`config.mk`:
```
export PLATFORM = asap7
export DESIGN_NAME = bcd_to_binary_flat
export DESIGN_NICKNAME = d
export VERILOG_FILES = /design/src/rtl/bcd_to_binary_if.sv /design/src/rtl/bcd_to_binary.sv /design/src/flat_wrapper.sv
export SDC_FILE = /design/constraint.sdc
export NUM_CORES = 1
export LEC_CHECK = 0
export ABC_AREA = 1
export BUFFER_PORTS_ARGS = -buffer_cell BUFx2_ASAP7_75t_R
export CORE_MARGIN = 0.75
export CORE_UTILIZATION = 35
export CORNER = BC
export DETAILED_ROUTE_END_ITERATION = 10
export PLACE_DENSITY = 0.55
export SYNTH_ARGS = -nofsm -noshare
export SYNTH_HDL_FRONTEND = slang
export SYNTH_SLANG_ARGS = --single-unit
```
`constraint.sdc`:
```
# times in ps, capacitances in fF
create_clock -name clk -period 270 [get_ports clk]
set_input_delay 13.5 -clock clk [delete_from_list [all_inputs] [get_ports clk]]
set_output_delay 13.5 -clock clk [all_outputs]
set_load 3 [all_outputs]
```
`src/rtl/bcd_to_binary_if.sv`:
```
// rtl/bcd_to_binary_if.sv - start/busy/done handshake bundle for the BCD to binary converter
interface bcd_to_binary_if #(
  parameter int DIGITS = 5,
  parameter int OUT_W  = 17
);
  logic                  start;
  logic [4*DIGITS-1:0]   bcd_in;
  logic                  busy;
  logic                  done;
  logic [OUT_W-1:0]      bin_out;
  logic                  err_out;

  // Requester side: issues operands and watches for the result
  modport master (
    output start, bcd_in,
    input  busy, done, bin_out, err_out
  );

  // Converter side
  modport slave (
    input  start, bcd_in,
    output busy, done, bin_out, err_out
  );
endinterface

```
`src/rtl/bcd_to_binary.sv`:
```
// rtl/bcd_to_binary.sv - sequential packed-BCD to binary converter, one digit per clock, MSD first
module bcd_to_binary #(
  parameter int DIGITS = 5,
  parameter int OUT_W  = 17
) (
  input  logic             clk,
  input  logic             reset,
  bcd_to_binary_if.slave   bus
);
  localparam int CNT_W = (DIGITS > 1) ? $clog2(DIGITS) : 1;
  localparam logic [CNT_W-1:0] LAST = CNT_W'(DIGITS - 1);

  typedef enum logic {IDLE, CONV} state_t;

  state_t               state;
  state_t               stateNext;
  logic                 accept;
  logic                 finish;
  logic                 busyC;

  logic [4*DIGITS-1:0]  shiftReg;
  logic [OUT_W-1:0]     acc;
  logic [CNT_W-1:0]     cnt;
  logic                 errFlag;
  logic                 doneR;
  logic [OUT_W-1:0]     binR;
  logic                 errR;

  logic [3:0]           digit;
  logic                 digitBad;
  logic [OUT_W-1:0]     accNext;
  logic                 errFinal;

  // The MSD always sits at the top of the shift register; acc*10 is built from two shifts
  assign digit    = shiftReg[4*DIGITS-1 -: 4];
  assign digitBad = (digit > 4'd9);
  assign accNext  = (acc << 3) + (acc << 1) + {{(OUT_W-4){1'b0}}, digit};
  assign errFinal = errFlag | digitBad;

  assign bus.busy    = busyC;
  assign bus.done    = doneR;
  assign bus.bin_out = binR;
  assign bus.err_out = errR;

  // State register; reset wins over everything, so an aborted conversion never completes
  always_ff @(posedge clk) begin
    if (reset) begin
      state <= IDLE;
    end else begin
      state <= stateNext;
    end
  end

  // Next-state and control decode
  always_comb begin
    stateNext = state;
    accept    = 1'b0;
    finish    = 1'b0;
    busyC     = 1'b0;
    case (state)
      IDLE: begin
        if (bus.start) begin
          accept    = 1'b1;
          stateNext = CONV;
        end
      end
      CONV: begin
        busyC = 1'b1;
        if (cnt == LAST) begin
          finish    = 1'b1;
          stateNext = IDLE;
        end
      end
      default: stateNext = IDLE;
    endcase
  end

  // Datapath: load on accept, accumulate each CONV edge, publish results only on completion
  always_ff @(posedge clk) begin
    if (reset) begin
      shiftReg <= '0;
      acc      <= '0;
      cnt      <= '0;
      errFlag  <= 1'b0;
      doneR    <= 1'b0;
      binR     <= '0;
      errR     <= 1'b0;
    end else begin
      doneR <= 1'b0;
      if (accept) begin
        shiftReg <= bus.bcd_in;
        acc      <= '0;
        cnt      <= '0;
        errFlag  <= 1'b0;
      end else if (busyC) begin
        acc      <= accNext;
        shiftReg <= shiftReg << 4;
        cnt      <= cnt + CNT_W'(1);
        if (digitBad) begin
          errFlag <= 1'b1;
        end
        if (finish) begin
          doneR <= 1'b1;
          errR  <= errFinal;
          binR  <= errFinal ? '0 : accNext;
        end
      end
    end
  end
endmodule

```
`src/flat_wrapper.sv`:
```
// flat-port wrapper written by rule: the top's interface ports become plain ports
module bcd_to_binary_flat 
#(
  parameter int DIGITS = 5,
  parameter int OUT_W  = 17
)
  (clk, reset, bus_start, bus_bcd_in, bus_busy, bus_done, bus_bin_out, bus_err_out);
  bcd_to_binary_if #(.DIGITS(DIGITS), .OUT_W(OUT_W)) bus_i ();
  input  logic clk;
  input  logic reset;
  input wire logic [$bits(bus_i.start)-1:0] bus_start;
  input wire logic [$bits(bus_i.bcd_in)-1:0] bus_bcd_in;
  output wire logic [$bits(bus_i.busy)-1:0] bus_busy;
  output wire logic [$bits(bus_i.done)-1:0] bus_done;
  output wire logic [$bits(bus_i.bin_out)-1:0] bus_bin_out;
  output wire logic [$bits(bus_i.err_out)-1:0] bus_err_out;
  assign bus_i.start = bus_start;
  assign bus_i.bcd_in = bus_bcd_in;
  assign bus_busy = bus_i.busy;
  assign bus_done = bus_i.done;
  assign bus_bin_out = bus_i.bin_out;
  assign bus_err_out = bus_i.err_out;
  bcd_to_binary #(.DIGITS(DIGITS), .OUT_W(OUT_W)) u_core (.clk(clk), .reset(reset), .bus(bus_i));
endmodule
```
Yosys cells after proc, flatten, opt, wreduce, memory -nomap -nowiden

Index checks and enable logic that the tools add are counted.

Bits in writable memories: 0
Memories kept: 0
Register bits: 60
Input port bits: 23
ROM bits: 0
Latch bits: 0

Multipliers: 0
Equality and inequality tests: 1
$lt $le $gt $ge: 1
Multiplexer cells: 11
Bitwise gates (word level): 4
Div/mod/pow operators: 0
Shifts and indexed selects: 0
Reduce and logical (&&, ||, !) cells: 5
Add/sub/neg operators: 3

Operators by type and width:

| cell                                                           | number |
|---|---|
| 20-bit 2-to-1 mux                                              | 2 |
| 17-bit adder                                                   | 1 |
| 17-bit by 4-bit adder with 17-bit output                       | 1 |
| 17-bit 2-to-1 mux                                              | 1 |
| 1-bit 2-to-1 mux                                               | 7 |
| 4-bit > comparator (second input constant)                     | 1 |
| 3-bit by 1-bit adder with 3-bit output (second input constant) | 1 |
| 3-bit == test (second input constant)                          | 1 |
| 1-bit inverter                                                 | 3 |
| 3-bit AND reduction                                            | 1 |
| 3-bit OR reduction                                             | 1 |
| 1-bit case mux with 2 select lines                             | 1 |
| 2-bit AND reduction                                            | 1 |
| 2-bit nonzero test                                             | 1 |
| 2-bit OR reduction                                             | 1 |
| 1-bit bitwise OR                                               | 1 |

Longest topological paths before layout

Gate-level depths: netlist (run 1).

Depth after elaboration: 4
Mapped depth: 11

Worst setup path before layout (run 1)

No wires, ideal clock.

Kind: register to register
Start: register u_core.acc[0]
End: register u_core.acc[14]
Period minus slack after synthesis: 252.9 ps
Setup slack: 17.1 ps
Setup time: 14.8 ps
Data arrival time: 238.2 ps
Cell stages (with the launch flop): 10
Buffers on the path: 0
Path through: DFFHQNx1 > FAx1 > FAx1 > AOI21x1 > AOI21x1 > INVx1 > NAND3x1 > NAND2x1 > XOR2x1 > AOI21x1

Word-level cells in the longest chain between the ends: 2

Ends and longest elaborated chain:

| item                                     | RTL line            | text |
|---|---|---|
| start: declaration                       | bcd_to_binary.sv:22 | `logic [OUT_W-1:0] acc;` |
| start signal: assignment                 | bcd_to_binary.sv:96 | `acc <= accNext;` |
| 17-bit adder                             | bcd_to_binary.sv:37 | `assign accNext = (acc << 3) + (acc << 1) + {{(OUT_W-4){1'b0}}, digit};` |
| 17-bit by 4-bit adder with 17-bit output | bcd_to_binary.sv:37 |  |

Every way passes these cells.
A chain may end at the register's enable or synchronous reset.

Worst setup path in the final report (run 1)

Start: register u_core.acc[0]
End: register u_core.binR[14], in the netlist u_core.bus.bin_out[14]

Word-level cells in the longest chain between the ends: 3

Ends and longest elaborated chain:

| item                                     | RTL line             | text |
|---|---|---|
| 17-bit adder                             | bcd_to_binary.sv:37  |  |
| 17-bit by 4-bit adder with 17-bit output | bcd_to_binary.sv:37  |  |
| 17-bit 2-to-1 mux                        | bcd_to_binary.sv:105 | `binR <= errFinal ? '0 : accNext;` |
| end signal: assignment                   | bcd_to_binary.sv:105 |  |
| end: declaration                         | bcd_to_binary.sv:26  | `logic [OUT_W-1:0] binR;` |

Every way passes these cells.

==> results of run 1 <==
[cells in the mapped netlist, drive strengths merged]
cell,instances,area [sq um]
NAND3,1,0.160
XNOR2,16,2.60
NAND2,48,4.43
AND4,1,0.102
OA21,18,1.84
OAI22,2,0.292
NOR2,34,3.15
AOI21,16,1.87
INV,75,3.30
OA211,8,0.933
BUF,22,2.03
OAI21,20,2.33
DFFHQN,60,17.5
AO21,23,2.01
AND3,3,0.262
AND2,28,2.45
XOR2,34,5.53
AO22,22,2.89
AO32,7,0.816
NOR3,1,0.160
FA,2,0.408
AOI22,1,0.146
[sequential cells by signal, indices dropped and copies added, names as in the netlist]
signal / count
u_core.acc: 16
u_core.cnt: 3
u_core.bus.bin_out: 17
u_core.bus.err_out: 1
u_core.bus.done: 1
u_core.shiftReg: 20
u_core.errFlag: 1
u_core.state: 1
[power by group through the flow]
stage,clock [W],sequential [W],combinational (W)
floorplan,0,0.000370,0.000152
global placement,0,0.000376,0.000160
detailed placement,0,0.000376,0.000161
CTS,0.000384,0.000364,0.000166
global route,0.000395,0.000365,0.000173
finish,0.000379,0.000364,0.000165
[timing repair]
item | CTS | global route
endpoints found under the setup margin | 3 | 0
setup buffers | 1 | 0
endpoints found under the hold margin | 12 | 0
hold buffers | 12 | 0
[metal layers]
layer | vias up | global-route usage | routed length [microns]
M1 | 1489 | - | -
M2 | 1941 | 0.142 | 420
M3 | 121 | 0.137 | 489
M4 | 27 | 0.0224 | 58
M5 | 0 | 0.0198 | 24
M6 | 0 | 0 | 0
M7 | - | 0 | 0
[metrics by stage]
| step | setup TNS [ps] | hold slack, ps |
|---|---|---|
| global placement | 0 | 36.6 |
| floorplan | 0 | 30.7 |
| detailed placement | -11.0 | 36.1 |
| finish | 0 | 2.95 |
| global route | 0 | 0.911 |
| CTS | 0 | 1.51 |
[area by class of cell]
type	count	area, sq um	share of cell area
flip-flops and latches	60	17.5	0.278
repair buffers	61	4.55	0.0723
multi-input cells	285	32.4	0.514
clock buffers	14	2.38	0.0378
inverters	75	3.30	0.0524
clock inverters	2	0.175	0.00278
well taps	92	2.68	0.0426
[logic make-up after synthesis]
group,count (synthesis),synth area share
flops,60,0.317
xor+xnor,50,0.147
simple gates,116,0.194
compound gates,117,0.238
fa+ha+maj,2,0.00740
buf+inv,97,0.0964
[worst reg2reg max path, delay by kind of cell, from the launching register on]
| kind | cells | stage delay (ps) |
|---|---|---|
| AO/OA/AOI/OAI | 3 | 40 |
| buffers and inverters | 2 | 34 |
| AND/OR/NAND/NOR | 2 | 23 |
| XOR/XNOR | 1 | 21 |
| adder cells (fa/ha/maj) | 2 | 69 |
| flip-flops | 1 | 49 |
[final timing paths]
| path | from | end | slack [ps] | cells after the start |
|---|---|---|---|---|
| hold reg to reg | u_core.bus.bin_out[9] | u_core.bus.bin_out[9] | 37 | 1 |
| setup reg to reg | u_core.acc[0] | u_core.bus.bin_out[14] | 24 | 10 |
| hold / removal | bus_bcd_in[18] | u_core.shiftReg[18] | 3 | 4 |
| setup / recovery | u_core.acc[0] | u_core.bus.bin_out[14] | 24 | 10 |
==> impl_metrics.sql, run 1 <==
INSERT INTO impl_metrics (metric_group, metric, value, unit) VALUES
('worst_setup_path', 'worst_ep_arrival_time', '281', 'ps'),
('final_layout', 'share_of_cells_above_drive_strength_1', '0.366', ''),
('routing', 'drt.antenna.violating_nets', '0', ''),
('worst_setup_path', 'critical_path.slowest_cell', 'DFFHQNx1_ASAP7_75t_R', ''),
('clocking', 'tritoncts_num_sinks', '60', ''),
('worst_hold_path', 'worst_hold_path_type', 'primary input to flip-flop', ''),
('floorplanning', 'floorplan.die.height', '14.1', 'microns'),
('final_layout', 'finalNetCount', '517', ''),
('final_layout', 'mostFrequentLayoutCell', 'INVx1_ASAP7_75t_R', ''),
('worst_setup_path', 'critical-path-top-delay-family', 'adder cells', ''),
('pwr', 'clock_power_share', '0.417', ''),
('logic_synthesis', 'synth_area', '55.2', 'sq um'),
('timing', 'finalMaxSlewViolations', '0', ''),
('worst_setup_path', 'cp_slowest_stage_delay', '49', 'ps'),
('placed_design', 'place.port_buffers', '42', ''),
('floorplanning', 'die-area', '198', 'sq um'),
('worst_setup_path', 'required', '305', 'ps'),
('timing', 'fmaxAchievable', '4060', 'MHz'),
('routing', 'post-route-drc-count', '0', ''),
('timing', 'postLayoutSetupSlackWorst', '23.9', 'ps'),
('worst_setup_path', 'crit_path_cell_trace', 'FAx1, BUFx3, FAx1, AOI21x1, AOI21x1, INVx1, NAND3x1, NAND2x1, XOR2x1, OAI21x1', ''),
('timing', 'slew_headroom', '0.684', ''),
('timing', 'timing.clock.skew', '3.26', 'ps'),
('pwr', 'netSwitchingFraction', '0.257', ''),
('logic_synthesis', 'synth.lib_cells_used.distinct', '29', ''),
('worst_setup_path', 'cp-start-kind', 'flip-flop', ''),
('clocking', 'cts_tree', 'done', ''),
('logic_synthesis', 'synth_seq_area_share', '0.317', ''),
('run_status', 'status', 'completed', ''),
('routing', 'routed_via_density', '6.07', ''),
('final_layout', 'antenna_cells_inserted', '0', ''),
('clocking', 'clk_transition_reported_paths', '16', 'ps'),
('pwr', 'total_leakage_power', '40.8', 'nW'),
('logic_synthesis', 'count_of_yosys_warnings_during_synthesis', '1', ''),
('worst_setup_path', 'setup.worst_path.class', 'flip-flop to flip-flop', ''),
('worst_setup_path', 'cp.buffers_inverters', '2', ''),
('timing', 'period_share', '0.911', ''),
('timing', 'setup_repair_after_global_routing_missed_its_margin', 'no', ''),
('routing', 'drt_first_iter_violations', '39', ''),
('floorplanning', 'io_pins', '43', ''),
('placed_design', 'gpl.final_weighted_congestion', '0.547', ''),
('final_layout', 'num-fill-cells', '772', ''),
('logic_synthesis', 'syn-num-nets', '467', ''),
('final_layout', 'finalInstanceArea', '62.9', 'sq um'),
('worst_setup_path', 'timing.critical_path.fanout_max', '3', ''),
('final_layout', 'postLayoutCoreUtil', '0.405', ''),
('final_layout', 'layout-area-overhead-vs-synth', '14.1', '%'),
('final_layout', 'mostFrequentLayoutCells', 'INVx1_ASAP7_75t_R, DFFHQNx1_ASAP7_75t_R, BUFx2_ASAP7_75t_R, NAND2x1_ASAP7_75t_R, NOR2x1_ASAP7_75t_R', ''),
('pwr', 'pwr-share-seq', '0.401', ''),
('logic_synthesis', 'synthesis.area_per_instance', '0.125', 'sq um'),
('placed_design', 'dp_worst_setup_slack', '-3.39', 'ps'),
('placed_design', 'detailed_place_hpwl', '755', 'microns'),
('routing', 'vias', '3578', ''),
('global_route', 'grt.total_usage', '0.0662', ''),
('routing', 'number_of_optimization_iterations_in_the_first_detailed_route_pass', '2', ''),
('global_route', 'global_route.overflow_total', '0', ''),
('clocking', 'cts_made_buffers', '9', ''),
('floorplanning', 'row_count', '46', ''),
('floorplanning', 'placeable_area', '156', 'sq um'),
('pwr', 'ir_worst_vdd', '4.07', 'mV'),
('timing', 'setup_violations', '0', ''),
('job', 'max-cap-violations', '0', ''),
('global_route', 'grt_first_pass_wirelength', '1.64', 'mm'),
('clocking', 'clock_tree.buffer_depth', '2', ''),
('routing', 'avgRoutedWirePerCell', '1.69', 'microns'),
('global_route', 'grt_start_max_net_pins', '31', ''),
('clocking', 'cts_resized', '0', ''),
('global_route', 'first_global_vias', '3586', ''),
('pwr', 'power.density_cell_area', '14400', 'nW/um^2'),
('logic_synthesis', 'synthesized_netlist_cell_count', '442', ''),
('floorplanning', 'die_width', '14.1', 'microns');
Note: power is estimated with default switching activity, not from simulation.
==> run 2: changes to the inputs <==
==> constraint.sdc (replaced) <==
# times in ps, capacitances in fF
create_clock -name clk -period 310 [get_ports clk]
set_input_delay 15.5 -clock clk [delete_from_list [all_inputs] [get_ports clk]]
set_output_delay 15.5 -clock clk [all_outputs]
set_load 3 [all_outputs]
==> run 2 against run 1 <==
  * Die area stayed put
  * Count of clock-buffer cells in the layout up 2
  * Clock skew down 0.98 ps
  * First-iteration DRC count fell by 26%
  * Sequential cell count is the same
  * Combinational power fell by 15%
  * Core utilization down 0.76 points
  * Critical path depth is 1 lower
  * Sequential power fell by 12%
  * Highest routed layer unchanged
==> impl_metrics.sql, run 2 (synthesis results as in run 1) <==
INSERT INTO impl_metrics (metric_group, metric, value, unit) VALUES
('pwr', 'report.power.total', '0.000691', 'W'),
('floorplanning', 'placeable_area', '156', 'sq um'),
('worst_setup_path', 'worst_ep_arrival_time', '328', 'ps'),
('placed_design', 'detailed_place_hpwl', '767', 'microns'),
('timing', 'timing.clock.skew', '2.28', 'ps'),
('clocking', 'cts_resized', '0', ''),
('pwr', 'power.density_cell_area', '11200', 'nW/um^2'),
('timing', 'worstMarginPinSlew', '102', 'ps'),
('floorplanning', 'die-area', '198', 'sq um'),
('timing', 'finalMaxSlewViolations', '0', ''),
('floorplanning', 'io_pins', '43', ''),
('final_layout', 'finalNetCount', '513', ''),
('clocking', 'clk_transition_reported_paths', '15', 'ps'),
('clocking', 'cts_htree_levels', '3', ''),
('routing', 'avgRoutedWirePerCell', '1.70', 'microns'),
('global_route', 'grt.total_usage', '0.0659', ''),
('placed_design', 'place.port_buffers', '42', ''),
('routing', 'vias', '3517', ''),
('clocking', 'insertion_delay', '46', 'ps'),
('floorplanning', 'initial_util', '0.355', ''),
('clocking', 'clock_tree.buffer_depth', '2', ''),
('worst_setup_path', 'critical-path-top-delay-family', 'adder cells', ''),
('final_layout', 'largest_register_ffs', '20', ''),
('routing', 'routed-wl-m4', '42', 'microns'),
('placed_design', 'gpl.final_weighted_congestion', '0.533', ''),
('routing', 'routed_via_density', '6.01', ''),
('placed_design', 'dpl.cell_count', '557', ''),
('worst_setup_path', 'kind_of_capture_point_of_the_worst_setup_path', 'flip-flop', ''),
('timing', 'setup_tns', '0', 'ps'),
('final_layout', 'mostFrequentLayoutCells', 'INVx1_ASAP7_75t_R, DFFHQNx1_ASAP7_75t_R, BUFx2_ASAP7_75t_R, NAND2x1_ASAP7_75t_R, NOR2x1_ASAP7_75t_R', ''),
('global_route', 'first_global_vias', '3550', ''),
('routing', 'wirelength_m2', '417', 'microns'),
('timing', 'setup_violations', '0', ''),
('worst_setup_path', 'required', '343', 'ps'),
('timing', 'fmaxAchievable', '3400', 'MHz'),
('clocking', 'cts_tree', 'done', ''),
('final_layout', 'share_of_cells_above_drive_strength_1', '0.361', ''),
('routing', 'wl_m3', '509', 'microns'),
('global_route', 'grt_start_max_net_pins', '30', ''),
('worst_hold_path', 'worst_hold_path_type', 'primary input to flip-flop', ''),
('worst_setup_path', 'cp_slowest_stage_delay', '79', 'ps'),
('routing', 'postRouteWirelength', '996', 'microns'),
('worst_setup_path', 'crit_path_cell_trace', 'FAx1, FAx1, AOI21x1, AOI21x1, INVx1, NAND3x1, NAND2x1, XOR2x1, OAI21x1', ''),
('floorplanning', 'row_count', '46', ''),
('final_layout', 'postLayoutCoreUtil', '0.397', ''),
('worst_setup_path', 'timing.critical_path.fanout_max', '6', ''),
('final_layout', 'top_register', 'u_core.shiftReg', ''),
('timing', 'period_share', '0.950', ''),
('timing', 'setup_repair_after_global_routing_missed_its_margin', 'no', ''),
('job', 'max-cap-violations', '0', ''),
('clocking', 'tritoncts_num_sinks', '60', ''),
('final_layout', 'antenna_cells_inserted', '0', ''),
('routing', 'drt_first_iter_violations', '29', ''),
('floorplanning', 'die_width', '14.1', 'microns'),
('worst_setup_path', 'setup.worst_path.class', 'flip-flop to flip-flop', ''),
('final_layout', 'layout-area-overhead-vs-synth', '11.9', '%'),
('global_route', 'global_route.overflow_total', '0', ''),
('floorplanning', 'floorplan.die.height', '14.1', 'microns'),
('worst_setup_path', 'critical_path.slowest_cell', 'FAx1_ASAP7_75t_R', ''),
('clocking', 'clock_tree.root_cell', 'BUFx4_ASAP7_75t_R', ''),
('routing', 'drt.antenna.violating_nets', '0', ''),
('pwr', 'total_leakage_power', '39.4', 'nW'),
('run_status', 'status', 'completed', ''),
('timing', 'report.final.hold_viol_count', '0', ''),
('global_route', 'grt_first_pass_wirelength', '1.64', 'mm'),
('final_layout', 'mostFrequentLayoutCell', 'INVx1_ASAP7_75t_R', ''),
('timing', 'min_period', '294', 'ps'),
('worst_setup_path', 'cp.buffers_inverters', '1', ''),
('worst_setup_path', 'cp-start-kind', 'flip-flop', ''),
('clocking', 'cts_made_buffers', '9', ''),
('routing', 'number_of_optimization_iterations_in_the_first_detailed_route_pass', '2', ''),
('pwr', 'ir_worst_vdd', '2.44', 'mV'),
('final_layout', 'finalNonFillerCells', '585', ''),
('timing', 'slew_headroom', '0.682', ''),
('routing', 'post-route-drc-count', '0', '');
[run 2: cell count changes in the layout (fill, tap and decap cells not counted), sizes merged]
cell  previous run  this run
BUF             75        73
INV             77        75
[run 2: where the power goes]
| part | total, W | internal [W] | switching (W) |
|---|---|---|---|
| logic | 0.000140 | 0.0000711 | 0.0000685 |
| clock network | 0.000231 | 0.000126 | 0.000106 |
| registers | 0.000320 | 0.000306 | 0.0000142 |
[run 2: per-layer routing]
metal,share of wire,up-vias,track usage
M1,-,1480,-
M2,0.42,1906,0.141
M3,0.51,99,0.140
M4,0.042,32,0.0169
M5,0.027,0,0.0212
M6,0,0,0
M7,0,-,0
[run 2: cell type report]
cell class / count / area (sq um)
clock buffers: 16 / 1.72
fillers: 807 / 93.8
inverters: 75 / 3.30
multi-input cells: 285 / 32.4
flip-flops and latches: 60 / 17.5
well taps: 92 / 2.68
repair buffers: 57 / 4.20
[run 2: path summary, 6_finish.rpt]
check                          from                      to  slack (ps)  cells past startpoint
max                   u_core.acc[2]  u_core.bus.bin_out[14]          16                      9
min                  bus_bcd_in[11]     u_core.shiftReg[11]           6                      4
max reg2reg           u_core.acc[2]  u_core.bus.bin_out[14]          16                      9
min reg2reg  u_core.bus.bin_out[10]  u_core.bus.bin_out[10]          39                      1
[run 2: worst min-delay path, cell delays in order]
cell and delay, ps:
BUFx2_ASAP7_75t_R 10, AO22x1_ASAP7_75t_R 13, AO21x1_ASAP7_75t_R 12, AND2x2_ASAP7_75t_R 14
[run 2: stage by stage]
| step | worst slack (ps) | area (sq um) | hold slack, ps |
|---|---|---|---|
| after floorplan | 57.1 | 55.2 | 32.7 |
| after global placement | 24.6 | 59.2 | 37.9 |
| after detailed placement | 17.7 | 59.2 | 37.9 |
| after CTS | 15.4 | 61.8 | 4.77 |
| after global routing | 1.79 | 61.8 | 5.28 |
| final | 15.5 | 61.8 | 6.34 |
[run 2: timing repair]
| action | 4_1_cts | 5_1_grt |
|---|---|---|
| setup buffers | 0 | 0 |
| hold buffers | 12 | 0 |
| endpoints found under the hold margin | 12 | 0 |
==> run 3: changes to the inputs <==
--- a/config.mk
+++ b/config.mk
@@ -8,10 +8,10 @@
 export ABC_AREA = 1
 export BUFFER_PORTS_ARGS = -buffer_cell BUFx2_ASAP7_75t_R
 export CORE_MARGIN = 0.75
-export CORE_UTILIZATION = 35
+export CORE_UTILIZATION = 64
 export CORNER = BC
 export DETAILED_ROUTE_END_ITERATION = 10
-export PLACE_DENSITY = 0.55
+export PLACE_DENSITY = 0.88
 export SYNTH_ARGS = -nofsm -noshare
 export SYNTH_HDL_FRONTEND = slang
 export SYNTH_SLANG_ARGS = --single-unit
==> run 3 against run 2 <==
  * Cell count is 4.4% lower
  * Sequential power about the same
  * Die area shrank 41%
  * Critical path depth stayed put
  * Via count grew 3.0%
  * Sequential cell count stayed put
  * Final area fell by 2.0%
  * Clock power is 24% lower
  * Sequential share of layout area rose by 0.57 points
  * Worst setup slack improved by 3.2 ps
==> impl_metrics.sql, run 3 (synthesis results as in run 1) <==
INSERT INTO impl_metrics (metric_group, metric, value, unit) VALUES
('run_status', 'status', 'completed', ''),
('worst_hold_path', 'worst_hold_path_type', 'primary input to flip-flop', ''),
('clocking', 'cts_made_buffers', '9', ''),
('final_layout', 'num-fill-cells', '419', ''),
('pwr', 'pwr-share-seq', '0.502', ''),
('clocking', 'cts_tree', 'done', ''),
('timing', 'fmaxAchievable', '3430', 'MHz'),
('floorplanning', 'die-area', '116', 'sq um'),
('final_layout', 'finalNetCount', '513', ''),
('placed_design', 'place.port_buffers', '42', ''),
('floorplanning', 'io_pins', '43', ''),
('worst_setup_path', 'worst_ep_arrival_time', '325', 'ps'),
('floorplanning', 'row_count', '34', ''),
('worst_setup_path', 'setup.worst_path.class', 'flip-flop to flip-flop', ''),
('timing', 'setup_tns', '0', 'ps'),
('routing', 'avgRoutedWirePerCell', '1.65', 'microns'),
('final_layout', 'antenna_cells_inserted', '0', ''),
('timing', 'setup_violations', '0', ''),
('worst_setup_path', 'critical-path-top-delay-family', 'adder cells', ''),
('final_layout', 'mostFrequentLayoutCell', 'INVx1_ASAP7_75t_R', ''),
('placed_design', 'placed_instance_area', '58.5', 'sq um'),
('final_layout', 'share_of_cells_above_drive_strength_1', '0.358', ''),
('final_layout', 'top_register', 'u_core.shiftReg', ''),
('placed_design', 'detailed_place_hpwl', '702', 'microns'),
('final_layout', 'mostFrequentLayoutCells', 'INVx1_ASAP7_75t_R, BUFx2_ASAP7_75t_R, DFFHQNx1_ASAP7_75t_R, NAND2x1_ASAP7_75t_R, NOR2x1_ASAP7_75t_R', ''),
('global_route', 'first_global_vias', '3657', ''),
('global_route', 'groute.layer.m2.usage', '0.226', ''),
('pwr', 'comb_power_share', '0.221', ''),
('routing', 'drt_first_iter_violations', '40', ''),
('timing', 'period_share', '0.940', ''),
('routing', 'post-route-drc-count', '0', ''),
('timing', 'timing.clock.skew', '3.41', 'ps'),
('routing', 'number_of_optimization_iterations_in_the_first_detailed_route_pass', '3', ''),
('final_layout', 'finalInstanceArea', '60.5', 'sq um'),
('global_route', 'm3_grt_util', '0.233', ''),
('timing', 'report.final.hold_viol_count', '0', ''),
('pwr', 'power.density_cell_area', '10500', 'nW/um^2'),
('worst_setup_path', 'cp.buffers_inverters', '1', ''),
('timing', 'postLayoutSetupSlackWorst', '18.7', 'ps'),
('clocking', 'hold_buffers', '12', ''),
('placed_design', 'dp_worst_setup_slack', '20.8', 'ps'),
('routing', 'drt.antenna.violating_nets', '0', ''),
('clocking', 'tritoncts_num_sinks', '60', ''),
('final_layout', 'layout-area-overhead-vs-synth', '9.70', '%'),
('clocking', 'cts_resized', '0', ''),
('pwr', 'intPower', '0.000446', 'W'),
('routing', 'postRouteWirelength', '924', 'microns'),
('pwr', 'clock_power_share', '0.277', ''),
('pwr', 'ir_worst_vdd', '2.78', 'mV'),
('pwr', 'netSwitchingFraction', '0.296', ''),
('pwr', 'netSwitchingPower', '0.000188', 'W'),
('timing', 'min_period', '291', 'ps'),
('worst_setup_path', 'critical_path.slowest_cell', 'FAx1_ASAP7_75t_R', ''),
('routing', 'routed_via_density', '6.48', ''),
('clocking', 'insertion_delay', '45', 'ps'),
('worst_setup_path', 'required', '343', 'ps'),
('global_route', 'global_route.overflow_total', '0', ''),
('worst_setup_path', 'cp_slowest_stage_delay', '77', 'ps'),
('global_route', 'grt.total_usage', '0.107', ''),
('routing', 'vias', '3623', ''),
('worst_setup_path', 'kind_of_capture_point_of_the_worst_setup_path', 'flip-flop', ''),
('floorplanning', 'placeable_area', '84.8', 'sq um'),
('timing', 'slew_headroom', '0.688', ''),
('clocking', 'clk_transition_reported_paths', '23', 'ps'),
('clocking', 'cts_htree_levels', '3', ''),
('floorplanning', 'floorplan.die.height', '10.8', 'microns'),
('worst_setup_path', 'crit_path_cell_trace', 'FAx1, FAx1, AOI21x1, AOI21x1, INVx1, NAND3x1, NAND2x1, XOR2x1, OAI21x1', ''),
('floorplanning', 'die_width', '10.8', 'microns'),
('floorplanning', 'initial_util', '0.651', ''),
('pwr', 'total_leakage_power', '38.9', 'nW'),
('clocking', 'clock_tree.root_cell', 'BUFx2_ASAP7_75t_R', ''),
('clocking', 'postCtsSetupRepairBufs', '0', ''),
('timing', 'fin_hold_ws', '5.32', 'ps'),
('global_route', 'grt_first_pass_wirelength', '1.59', 'mm'),
('pwr', 'report.power.total', '0.000633', 'W'),
('clocking', 'clock_tree.buffer_depth', '2', ''),
('timing', 'finalMaxSlewViolations', '0', ''),
('worst_setup_path', 'timing.critical_path.fanout_max', '6', ''),
('placed_design', 'gpl.final_weighted_congestion', '0.572', ''),
('global_route', 'grt.busiest_layer', 'M3', ''),
('worst_setup_path', 'cp-start-kind', 'flip-flop', ''),
('global_route', 'grt_start_max_net_pins', '30', ''),
('timing', 'setup_repair_after_global_routing_missed_its_margin', 'no', ''),
('global_route', 'm4_grt_util', '0.0328', ''),
('timing', 'worstMarginPinSlew', '100', 'ps'),
('final_layout', 'largest_register_ffs', '20', ''),
('job', 'max-cap-violations', '0', '');
==> run 3: stage by stage <==
stage / utilization / cells
after global routing: 0.714 / 559
after floorplan: - / 442
after global placement: 0.690 / 533
final: 0.714 / 559
after detailed placement: 0.690 / 533
after CTS: 0.714 / 559
==> run 3: worst paths after layout <==
path	from	end	slack (ps)	cells after the start
worst max-delay path	u_core.acc[2]	u_core.bus.bin_out[14]	19	9
worst min-delay path	bus_bcd_in[10]	u_core.shiftReg[10]	5	4
worst max register to register	u_core.acc[2]	u_core.bus.bin_out[14]	19	9
worst min register to register	u_core.bus.bin_out[9]	u_core.bus.bin_out[9]	37	1
==> run 3: layout make-up <==
class                           instances  area [sq um]  share of cell area
Multi-Input combinational cell        285          32.4               0.535
Sequential cell                        60          17.5               0.289
Timing Repair Buffer                   57          4.20              0.0694
Inverter                               75          3.30              0.0544
Tap cell                               68          1.98              0.0328
Clock buffer                           13          1.12              0.0185
Clock inverter                          1        0.0729             0.00120
==> run 3: tightest hold or removal path, stage by stage <==
cell	delay [ps]
BUFx2_ASAP7_75t_R	10
AO22x1_ASAP7_75t_R	13
AO21x1_ASAP7_75t_R	12
AND2x2_ASAP7_75t_R	14
==> run 3: routing by layer <==
layer / up-vias / routed length (microns)
M3: 174 / 488
M6: 0 / 0
M2: 1934 / 342
M5: 0 / 27
M7: - / 0
M4: 36 / 66
M1: 1479 / -
==> run 3: power by group through the flow <==
stage / combinational [W] / clock [W] / sequential [W]
after floorplan: 0.000132 / 0 / 0.000322
after global placement: 0.000134 / 0 / 0.000329
after detailed placement: 0.000136 / 0 / 0.000330
after CTS: 0.000140 / 0.000175 / 0.000318
after global routing: 0.000146 / 0.000185 / 0.000319
final: 0.000140 / 0.000175 / 0.000318
